**src/rtl/note_player.sv**
```systemverilog
`default_nettype none
// ============================================================================
// Module   : note_player
// Function : Turns a MIDI note level (60..72) into a square-wave sample stream
//            with a linear attack/sustain/release envelope. Defining
//            NOTE_PLAYER_ENVELOPE_EN enables the ramps; otherwise notes switch
//            straight to full amplitude and back to silence.
// Revision : 1.0 - initial release
// ============================================================================
module note_player #(
    parameter int SYS_CLK_HZ = 100_000_000,
    parameter int AMP_MAX    = 127,
    parameter int RAMP_DIV   = 1024
) (
    input  logic       clk_in,
    input  logic       rst_in,
    input  logic [7:0] note_in,
    output logic [7:0] audio_out,
    output logic       playing_out,
    output logic [7:0] active_note_out
);

    typedef logic [15:0][23:0] half_tab_t;

    // 2^(k/12) for k = n - 69 over the supported range
    function automatic real semitone_ratio(input int k);
        real r;
        case (k)
            -9:      r = 0.5946035575013605;
            -8:      r = 0.6299605249474366;
            -7:      r = 0.6674199270850172;
            -6:      r = 0.7071067811865476;
            -5:      r = 0.7491535384383408;
            -4:      r = 0.7937005259840998;
            -3:      r = 0.8408964152537145;
            -2:      r = 0.8908987181403393;
            -1:      r = 0.9438743126816935;
            1:       r = 1.0594630943592953;
            2:       r = 1.1224620483093730;
            3:       r = 1.1892071150027210;
            default: r = 1.0;
        endcase
        return r;
    endfunction

    function automatic half_tab_t build_half_tab();
        half_tab_t tab;
        tab = '0;
        for (int i = 0; i <= 12; i++) begin
            tab[i] = 24'($rtoi(real'(SYS_CLK_HZ) / (880.0 * semitone_ratio(i - 9)) + 0.5));
        end
        return tab;
    endfunction

    localparam half_tab_t  HALF_TAB = build_half_tab();
    localparam logic [6:0] AMP_TOP  = 7'(AMP_MAX);

    typedef enum logic [1:0] {
        IDLE    = 2'd0,
        ATTACK  = 2'd1,
        SUSTAIN = 2'd2,
        RELEASE = 2'd3
    } state_t;

    state_t      state, state_nx;
    logic [7:0]  note_q;
    logic [6:0]  amp, amp_nx;
    logic [23:0] half, half_nx;
    logic [23:0] cnt, cnt_nx;
    logic        phase, phase_nx;
    logic [7:0]  active_nx;
    logic [7:0]  audio_nx;
    logic [23:0] tab_half;
    logic        supported;
    logic        load;

`ifdef NOTE_PLAYER_ENVELOPE_EN
    localparam int RW = (RAMP_DIV > 1) ? $clog2(RAMP_DIV) : 1;
    logic [RW-1:0] ramp, ramp_nx;
    logic          tick;
`endif

    always_comb begin
        supported = (note_q >= 8'd60) && (note_q <= 8'd72);
        tab_half  = HALF_TAB[4'(note_q - 8'd60)];
        state_nx  = state;
        amp_nx    = amp;
        half_nx   = half;
        cnt_nx    = cnt;
        phase_nx  = phase;
        active_nx = active_note_out;
        load      = 1'b0;
`ifdef NOTE_PLAYER_ENVELOPE_EN
        ramp_nx   = ramp;
        tick      = (ramp == RW'(RAMP_DIV - 1));
        case (state)
            IDLE: begin
                if (supported) begin
                    state_nx = ATTACK;
                    load     = 1'b1;
                    ramp_nx  = '0;
                end
            end
            ATTACK, SUSTAIN: begin
                if (!supported) begin
                    state_nx = RELEASE;
                    ramp_nx  = '0;
                end else begin
                    load = (note_q != active_note_out);
                    if (state == ATTACK) begin
                        if (amp == AMP_TOP) begin
                            state_nx = SUSTAIN;
                        end else begin
                            ramp_nx = tick ? '0 : ramp + 1'b1;
                            if (tick) begin
                                amp_nx = amp + 7'd1;
                                if (amp_nx == AMP_TOP) state_nx = SUSTAIN;
                            end
                        end
                    end
                end
            end
            RELEASE: begin
                if (supported) begin
                    state_nx = ATTACK;
                    load     = 1'b1;
                    ramp_nx  = '0;
                end else if (amp == 7'd0) begin
                    state_nx = IDLE;
                end else begin
                    ramp_nx = tick ? '0 : ramp + 1'b1;
                    if (tick) begin
                        amp_nx = amp - 7'd1;
                        if (amp_nx == 7'd0) state_nx = IDLE;
                    end
                end
            end
            default: state_nx = IDLE;
        endcase
`else
        case (state)
            IDLE, RELEASE: begin
                if (supported) begin
                    state_nx = SUSTAIN;
                    amp_nx   = AMP_TOP;
                    load     = 1'b1;
                end
            end
            ATTACK, SUSTAIN: begin
                if (!supported) begin
                    state_nx = IDLE;
                    amp_nx   = 7'd0;
                end else begin
                    load = (note_q != active_note_out);
                end
            end
            default: state_nx = IDLE;
        endcase
`endif
        // Square wave restarts high on every pitch load and is frozen while idle
        if (load) begin
            half_nx   = tab_half;
            cnt_nx    = '0;
            phase_nx  = 1'b1;
            active_nx = note_q;
        end else if (state != IDLE) begin
            if (cnt >= half - 24'd1) begin
                cnt_nx   = '0;
                phase_nx = ~phase;
            end else begin
                cnt_nx = cnt + 24'd1;
            end
        end
        if (state_nx == IDLE) active_nx = '0;
        audio_nx = phase_nx ? (8'd128 + {1'b0, amp_nx}) : (8'd128 - {1'b0, amp_nx});
    end

    always_ff @(posedge clk_in or posedge rst_in) begin
        if (rst_in) begin
            state           <= IDLE;
            note_q          <= '0;
            amp             <= '0;
            half            <= '0;
            cnt             <= '0;
            phase           <= 1'b0;
            active_note_out <= '0;
            audio_out       <= 8'd128;
`ifdef NOTE_PLAYER_ENVELOPE_EN
            ramp            <= '0;
`endif
        end else begin
            state           <= state_nx;
            note_q          <= note_in;
            amp             <= amp_nx;
            half            <= half_nx;
            cnt             <= cnt_nx;
            phase           <= phase_nx;
            active_note_out <= active_nx;
            audio_out       <= audio_nx;
`ifdef NOTE_PLAYER_ENVELOPE_EN
            ramp            <= ramp_nx;
`endif
        end
    end

    assign playing_out = (state != IDLE);

endmodule
`default_nettype wire

```
**config.mk**
```make
export PLATFORM = ihp-sg13g2
export DESIGN_NAME = note_player
export DESIGN_NICKNAME = d
export VERILOG_FILES = /design/src/rtl/note_player.sv
export SDC_FILE = /design/constraint.sdc
export NUM_CORES = 1
export LEC_CHECK = 0
export ABC_AREA = 1
export BUFFER_PORTS_ARGS = -buffer_cell sg13g2_buf_2
export CELL_PAD_IN_SITES_DETAIL_PLACEMENT = 0
export CELL_PAD_IN_SITES_GLOBAL_PLACEMENT = 1
export CORE_MARGIN = 22
export CORE_UTILIZATION = 48
export DETAILED_ROUTE_END_ITERATION = 10
export PLACE_DENSITY = 0.93
export REMOVE_ABC_BUFFERS = 1
export SYNTH_ARGS = -nofsm -noshare
export SYNTH_HDL_FRONTEND = slang
export SYNTH_SLANG_ARGS = --single-unit
```
**constraint.sdc**
```tcl
create_clock -name clk_in -period 2.7 [get_ports clk_in]
set_input_delay 0 -clock clk_in [delete_from_list [all_inputs] [get_ports clk_in]]
set_output_delay 0 -clock clk_in [all_outputs]
set_load 0.1 [all_outputs]
```
### Word level (Yosys, flattened, before mapping)

Memories as Yosys holds them, arrays and structs flattened. A register that Yosys moved wholly into a read port is not among the register bits.
Cells that the tools add are included.

| operators by class | value |
|---|---|
| add/subtract/negate cells | 5 |
| magnitude comparators | 3 |
| equal/unequal tests | 4 |
| multiplexer cells | 18 |
| bitwise gates (word level) | 1 |
| reductions and logical operators | 8 |

Operators by type and width:

| kind | count |
|---|---|
| two-way mux 24 bit | 3 |
| adder 24 x 1 -> 24 bit, second input constant | 1 |
| greater-or-equal comparator 24 bit | 1 |
| two-way mux 8 bit | 3 |
| subtractor 24 x 1 -> 24 bit, second input constant | 1 |
| two-way mux 7 bit | 2 |
| case mux 7 bit (2 select lines) | 1 |
| adder 8 x 7 -> 8 bit, first input constant | 1 |
| greater-or-equal comparator 8 x 6 -> 1 bit, second input constant | 1 |
| less-or-equal comparator 8 x 7 -> 1 bit, second input constant | 1 |
| inequality test 8 bit | 1 |
| subtractor 8 x 7 -> 8 bit, first input constant | 1 |
| nonzero test 2 bit | 3 |
| two-way mux 1 bit | 5 |
| equality test 2 bit, second input constant | 2 |
| logical NOT 2 bit | 2 |
| two-way mux 2 bit | 2 |
| case mux 2 bit (2 select lines) | 1 |
| OR reduction 2 bit | 2 |
| subtractor 4 bit, second input constant | 1 |
| equality test 2 x 1 -> 1 bit, second input constant | 1 |
| case mux 1 bit (2 select lines) | 1 |
| logical AND 1 bit | 1 |
| inverter 1 bit | 1 |

| storage, ports and cells | value |
|---|---|
| bits in registers | 58 |
| bits in read-only memories | 384 |
| memories kept | 1 |

Memories:

| memory | depth | width | read ports | clocked after Yosys merged registers in | write ports | RTL line | source |
|---|---|---|---|---|---|---|---|
| (name not given) | 16 | 24 | 1 | 1 | 0 | 85 | `tab_half = HALF_TAB[4'(note_q - 8'd60)];` |

### Depth between registers and ports, before layout

Gate-level depths: netlist (run 1).

| logic depth | value |
|---|---|
| depth in word-level cells | 6 |
| depth in mapped cells | 26 |
| gate-level depth less buffers | 25 |

### Worst setup path before layout (run 1)

Ideal clock, no wire load.

| timing | value |
|---|---|
| path kind | register to register |
| start | register cnt[0] |
| end | register cnt[23] |
| arrival time | 1.946 ns |
| slack | 0.626 ns |
| stages on the path, launching flop included | 22 |
| buffers on the path | 0 |
| period minus slack after synthesis | 2.074 ns |
| path through | dfrbpq_1 nand2_1 nor2b_2 nand2_2 nor2b_2 nand2_2 nor2_1 inv_1 nor3_2 nand2_2 nor3_2 nand2_2 nor2_2 nand2_2 nor2_2 nand2_2 nor2_2 nand3_1 nor2_2 nand3_1 xnor2_1 o21ai_1 |

| between the ends | value |
|---|---|
| word-level cells in the longest chain between the ends | 4 |

Ends and longest elaborated chain:

| what | RTL line | source |
|---|---|---|
| from (decl) | 69 | `logic [23:0] cnt, cnt_nx;` |
| from (signal assigned) | 196 | `cnt <= cnt_nx;` |
| adder 24 x 1 -> 24 bit / greater-or-equal comparator 24 bit (equally long branches) | 171, 167 |  |
| two-way mux 24 bit * | 167 | `if (cnt >= half - 24'd1) begin` |
| two-way mux 24 bit * | 166 | `end else if (state != IDLE) begin` |
| two-way mux 24 bit * | 161 | `if (load) begin` |

Mark *: on every way between the ends. The rest lies on a longest branch, timed or not. The select of a mux whose other input is x is not followed.
A chain may end at the register's enable or synchronous reset.

### Worst setup path in the final report (run 1)

| timing | value |
|---|---|
| start | register half[1] |
| end | register cnt[5] |

| between the ends | value |
|---|---|
| word-level cells in the longest chain between the ends | 5 |

Ends and longest elaborated chain:

| what | RTL line | source |
|---|---|---|
| from (decl) | 68 | `logic [23:0] half, half_nx;` |
| subtractor 24 x 1 -> 24 bit | 167 |  |
| greater-or-equal comparator 24 bit | 167 |  |
| two-way mux 24 bit | 167 |  |
| two-way mux 24 bit | 166 |  |
| two-way mux 24 bit | 161 |  |

Every way passes these cells. The select of a mux whose other input is x is not followed.

==> reports/metrics.cfg, run 1 <==
[worst_setup_path]
crit_top_cell=nor2_2
path_max_fanout=7
r2r-end=cnt[5]
setup.worst_path.end=cnt[5]
worst_path_max_delay_cell=nand4_1
cp.required_ns=2.90
critPathMaxStageDelay_ns=0.25
cp-start-kind=register
crit_path_start=half[1]
worst-r2r-setup-slack_ns=0.24
path_class=reg -> reg
timing.rr.start=half[1]
worstRegToRegCells=21
cp_num_buf_inv=2
crit_chain=nor2_2 > nand4_1 > nor3_2 > nand3_1 > nor2_2 > nand4_1 > nor2_2 > nand3_1 > nand2_1 > nor2_1 > nor2_2 > nand2_2 > nand3_1 > nand2_2 > nand2_1 > nand2_2 > inv_4 > buf_1 > o21ai_1 > nand2b_1 > o21ai_1
endpoint_kind=register
crit_arrival_ns=2.66
crit_family=simple AND/OR/NAND/NOR gates
cp.depth=21

[pwr]
power.density_mw_per_mm2=332.4
finalPower_mw=2.857
ir_worst_vdd_uv=6350
power.leakage_nw=488.6
power_frac_comb_pct=14.6
p_seq_share_pct=59.0
p_sw_share_pct=22.38
switchingPower_mw=0.6394
intPower_mw=2.217
power.share.clock_pct=26.4

[clock_network]
numCtsBuffers=17
cts_max_path_buffers=2
clockRootBuffer=buf_4
cts.reportedPaths.clkPinSlew_ns=0.04
cts_tree=done
clock-sinks=75
ctsHtreeMaxLevel=4
clk_latency_ns=0.34

[cells_and_area]
fin_util_pct=54.58
fin_nets=626
antennaDiodeCount=0
syn2layout_area_growth_pct=12.01
drive_gt1_share_pct=13.41

[timing]
whs_ns=0.1265
setup_viol=0
tns_ns=0
grt_setup_unrepaired=false
tightest_slew_ns=0.2934
fin_worst_skew_ns=0.008353
fanout_violations=1
fin_crit_ns=2.462
drv_slew=0
hold_violations=0
relSlewSlack_pct=88.30
timing.final.crit_share_pct=91.17
fmax_ghz=0.4062

[global_route]
track_usage_pct=6.424
grt_pass1_wl_um=21690
antenna_found_initial=0
grt_pass1_vias=3631
grt_max_degree=17
grt-ovfl-total=0

[detailed_routing]
ant_nets=0
metal4_length_um=371
wl_um=13150
vias_per_cell=6.013
wl_per_cell_um=21.24
wl_metal2_um=7014
route.detailed.drc=0
metal3_length_um=5751
dr.pass1.iters=4
drtIter0Drc=180
dr_total_vias=3722

[yosys]
yosysTopAreaCell=dfrbpq_1
netlist_top_cells_count=120 x nand2_1, 75 x dfrbpq_1, 69 x inv_1
synth_cell_types=29
synth_top_area_share_pct=47.88
synth_area_leaders=dfrbpq_1 48%, nand2_1 11%, o21ai_1 7.2%, inv_1 4.9%, a21oi_1 4.0%
ys_seq_elements=75
netlist_instances=544
syn_area_mm2=0.007673
syn_area_per_cell_um2=14.10
yosysMostFrequentCell=nand2_1
yosysSeqAreaShare_pct=47.88
yosysWarnings=1
ys.flop_type=dfrbpq_1

[floorplanning]
initial_core_util_pct=48.73
core.rowCount=33
taps=0
die-area_mm2=0.02905
fp.dieH_um=170.4
core-area_mm2=0.01575
fp.dieW_um=170.4
io_pins=27

[placed_design]
routabilityCongestion=0.5028
dpl.hpwl_um=9864
io_buffers=26

[run_status]
status=finished, violations left
violations=max-fanout violations

[min_path]
hold_path_class=in -> reg

[job]
maxCapViolations=0

worst reg2reg max path, delay by kind of cell (launching register included):
family / cells / stage delay [ns]
and+or+nand+nor: 17 / 1.81
buffers and inverters: 2 / 0.20
DFF: 1 / 0.19
AOI/OAI and AO/OA: 2 / 0.12
cell usage in the layout, fill, tap and decap left out, types with 5 or more instances in the layout:
| cell type | instances |
|---|---|
| nand2_1 | 119 |
| dfrbpq_1 | 75 |
| inv_1 | 74 |
| o21ai_1 | 61 |
| nor2_1 | 39 |
| a21oi_1 | 34 |
| nand3_1 | 30 |
| buf_1 | 30 |
| buf_2 | 27 |
| xnor2_1 | 18 |
| buf_8 | 16 |
| nand2_2 | 15 |
| nand4_1 | 10 |
| nor2_2 | 9 |
| dlygate4sd3_1 | 9 |
| nand2b_1 | 7 |
| xor2_1 | 7 |
| a21o_1 | 6 |
| nor2b_1 | 5 |
worst min path at each step:
stage | to | slack, ns | from | cells past startpoint
2_1_floorplan | note_q[0] | 0.03 | note_in[0] | 0
3_3_place_gp | note_q[5] | 0.09 | note_in[5] | 1
3_5_place_dp | note_q[5] | 0.09 | note_in[5] | 1
4_1_cts | note_q[5] | 0.11 | note_in[5] | 2
5_1_grt | note_q[0] | 0.1 | note_in[0] | 2
6_report | note_q[7] | 0.13 | note_in[7] | 2
sequential cells by signal, summed over array words and instances, names as in the netlist:
register and count:
active_note_out 8, amp 7, state 2, half 18, note_q 8, cnt 24
phase 1, audio_out 7
power groups by stage:
stage                     Clock [mW]  Sequential, mW  Combinational [mW]
after floorplan                    0            1.79               0.221
after global placement             0            1.70               0.399
after detailed placement           0            1.70               0.405
after CTS                      0.763            1.69               0.415
after global routing           0.806            1.70               0.461
final                          0.754            1.69               0.417
cell type report:
type                       instances  area (um^2)
fill                             902         7152
multi-input combinational        381         3462
timing repair buffer              67        624.2
inverter                          74        415.5
sequential                        75         3674
clock inverter                     5        27.22
clock buffer                      17        391.9
cells by family after synthesis:
family	synth area share [%]
simple gates	26.98
buf+inv	7.047
flops	47.88
xor+xnor	4.729
compound gates	13.36
metal layers:
| layer | GRT usage [%] | part of all wire [%] |
|---|---|---|
| Metal5 | 0 | 0.061 |
| Metal3 | 9.783 | 44 |
| Metal4 | 0.1104 | 2.8 |
| Metal2 | 16.64 | 53 |
stage by stage:
| step | cells | setup slack [ns] | area (um^2) |
|---|---|---|---|
| 6_report | 619 | 0.2383 | 8595 |
| 5_1_grt | 619 | 0.005455 | 8595 |
| 4_1_cts | 612 | 0.2048 | 8531 |
| 3_5_place_dp | 581 | 0.2362 | 7965 |
| 3_3_place_gp | 581 | 0.3360 | 7965 |
| 2_1_floorplan | 530 | 0.2842 | 7548 |
what timing repair did:
action	4_1_cts	5_1_grt
endpoints found under the setup margin	0	14
setup buffers	0	7
hold buffers	9	0
gates resized for setup	0	1
hold endpoints to repair	11	0
(Power assumes the default switching activity.)
==> run 2: changes to the inputs <==
TNS_END_PERCENT = 5   (was not set)
clock period = 2.35 ns   (was 2.7 ns; I/O delays follow)
==> run 2 against run 1 <==
The run still ends with max-fanout violations unresolved; worst setup slack lost 0.14 ns; clock power rose by 14%; first-iteration DRC count grew 1.7%; clock-buffer cell count unchanged; fmax up 9.3%; worst hold slack gained 0.0082 ns; sequential cell count unchanged; wire length decreased by 0.71%; critical path type unchanged.
==> reports/metrics.cfg, run 2 (synthesis gave the netlist of run 1 again) <==
[timing]
fin_worst_skew_ns=0.003548  ; was 0.008353 ns
setup_viol=0  ; unchanged
grt_setup_unrepaired=true  ; was false
fanout_violations=1  ; unchanged
tns_ns=0  ; unchanged
fin_crit_ns=2.252  ; was 2.462 ns
fmax_ghz=0.4440  ; was 0.4062 GHz
relSlewSlack_pct=89.65  ; was 88.30%
timing.final.crit_share_pct=95.85  ; was 91.17%
hold_violations=0  ; unchanged
tightest_slew_ns=0.2596  ; was 0.2934 ns
drv_slew=0  ; unchanged
whs_ns=0.1347  ; was 0.1265 ns

[floorplanning]
io_pins=27  ; unchanged
taps=0  ; unchanged
initial_core_util_pct=48.73  ; unchanged
core-area_mm2=0.01575  ; unchanged
die-area_mm2=0.02905  ; unchanged
fp.dieH_um=170.4  ; unchanged
fp.dieW_um=170.4  ; unchanged
core.rowCount=33  ; unchanged

[detailed_routing]
dr_total_vias=3682  ; was 3,722
ant_nets=0  ; unchanged
wl_um=13050  ; was 13,150 um
vias_per_cell=5.817  ; was 6.013
drtIter0Drc=183  ; was 180
wl_per_cell_um=20.62  ; was 21.24 um
route.detailed.drc=0  ; unchanged
dr.pass1.iters=4  ; unchanged

[pwr]
power.leakage_nw=479.5  ; was 488.6 nW
intPower_mw=2.560  ; was 2.217 mW
p_seq_share_pct=59.0  ; about the same
ir_worst_vdd_uv=6204  ; was 6350 uV
power.share.clock_pct=26.0  ; was 26.4%
power_frac_comb_pct=14.9  ; was 14.6%
power.density_mw_per_mm2=374.2  ; was 332.4 mW/mm^2
switchingPower_mw=0.7295  ; was 0.6394 mW
finalPower_mw=3.290  ; was 2.857 mW
p_sw_share_pct=22.17  ; was 22.38%

[worst_setup_path]
setup.worst_path.end=cnt[1]  ; was cnt[5]
path_max_fanout=5  ; was 7
worstRegToRegCells=22  ; was 21
worst-r2r-setup-slack_ns=0.1  ; was 0.24 ns
cp-start-kind=register  ; unchanged
path_class=reg -> reg  ; unchanged
crit_path_start=half[1]  ; unchanged
r2r-end=cnt[1]  ; was cnt[5]
crit_arrival_ns=2.45  ; was 2.66 ns
timing.rr.start=half[1]  ; unchanged
cp.required_ns=2.54  ; was 2.90 ns
endpoint_kind=register  ; unchanged

[clock_network]
cts_tree=done  ; unchanged
clk_latency_ns=0.33  ; was 0.34 ns
cts_max_path_buffers=2  ; unchanged
clock-sinks=75  ; unchanged
cts.reportedPaths.clkPinSlew_ns=0.03  ; was 0.04 ns
clockRootBuffer=buf_4  ; unchanged
numCtsBuffers=17  ; unchanged
ctsHtreeMaxLevel=4  ; unchanged

[run_status]
violations=max-fanout violations  ; unchanged
status=finished, violations left  ; unchanged

[global_route]
grt-ovfl-total=0  ; unchanged
antenna_found_initial=0  ; unchanged
grt_max_degree=17  ; unchanged
grt_pass1_vias=3657  ; was 3,631
track_usage_pct=6.256  ; was 6.424%
grt_pass1_wl_um=21160  ; was 21,690 um

[cells_and_area]
drive_gt1_share_pct=17.06  ; was 13.41%
final_cells=633  ; was 619
ff_latch_area_mm2=0.003683  ; was 0.003674 mm^2
reg.largest.list=cnt (24), half (18)  ; unchanged
regMostFlops=cnt  ; unchanged
mostFrequentLayoutCell=nand2_1  ; unchanged
multiInputGateArea_mm2=0.003500  ; was 0.003462 mm^2
fill_cells=889  ; was 902
antennaDiodeCount=0  ; unchanged
fin_area_mm2=0.008793  ; was 0.008595 mm^2
fin_nets=640  ; was 626
layout_common_cells=115 x nand2_1, 70 x dfrbpq_1, 69 x inv_1  ; was 119 x nand2_1, 75 x dfrbpq_1, 74 x inv_1
syn2layout_area_growth_pct=14.59  ; was 12.01%
largest_register_ffs=24  ; unchanged

[placed_design]
dpl.hpwl_um=9646  ; was 9864 um
io_buffers=26  ; unchanged
place_inst=588  ; was 581
routabilityCongestion=0.5044  ; was 0.5028
place_area_mm2=0.008036  ; was 0.007965 mm^2

[min_path]
hold_path_class=in -> reg  ; unchanged

[job]
maxCapViolations=0  ; unchanged

==> run 2: critical path: stages (launching register included) <==
cell	delay, ns
dfrbpq_2	0.19
nor2_2	0.06
nand4_1	0.16
nor3_2	0.15
nand3_1	0.17
nor2_2	0.14
nand4_1	0.16
buf_2	0.12
buf_1	0.07
nand3_1	0.04
nand2_1	0.05
nor2b_1	0.06
nand2_1	0.06
nand2_2	0.04
nand2_2	0.05
nand3_1	0.05
nand2_2	0.06
nand2_1	0.05
nand2_2	0.11
inv_4	0.07
buf_8	0.08
o21ai_1	0.06
o21ai_1	0.10
==> run 2: power by group through the flow <==
stage	Clock (mW)	Sequential (mW)	Combinational, mW
5_1_grt	0.924	1.95	0.544
3_3_place_gp	0	1.95	0.461
2_1_floorplan	0	2.05	0.254
3_5_place_dp	0	1.95	0.468
6_report	0.857	1.94	0.491
4_1_cts	0.875	1.93	0.479
==> run 2: per-stage QoR <==
step | setup slack, ns | utilization (%)
3_3_place_gp | 0.1318 | 51.03
6_report | 0.09762 | 55.84
2_1_floorplan | -0.06581 | -
4_1_cts | 0.02081 | 54.52
5_1_grt | -0.1062 | 55.84
3_5_place_dp | 0.03257 | 51.03
==> run 2: how the worst min path moves through the flow <==
stage                           from         to  slack [ns]  depth (start not counted)
after floorplan           note_in[0]  note_q[0]        0.03                          0
after global placement    note_in[4]  note_q[4]        0.09                          1
after detailed placement  note_in[5]  note_q[5]        0.09                          1
after CTS                 note_in[4]  note_q[4]        0.12                          2
after global routing      note_in[7]  note_q[7]        0.11                          2
final                     note_in[7]  note_q[7]        0.13                          2
==> run 2: repair_timing <==
item | CTS | global route
setup endpoints to repair | 0 | 32
hold endpoints to repair | 8 | 0
hold buffers | 8 | 0
setup buffers | 0 | 15
gates resized for setup | 0 | 27
==> run 2: layout make-up <==
type	count	share of cell area (%)
clock buffer	17	4.457
clock inverter	5	0.3095
inverter	74	4.829
multi-input combinational	381	39.81
sequential	75	41.89
timing repair buffer	81	8.708
==> run 2: routing by layer <==
metal / global-route usage [%] / vias up / routed length [um]
Metal4: 0.1577 / 2 / 366
Metal5: 0 / - / 0
Metal1: - / 1986 / -
Metal2: 15.80 / 1611 / 7102
Metal3: 9.795 / 83 / 5583
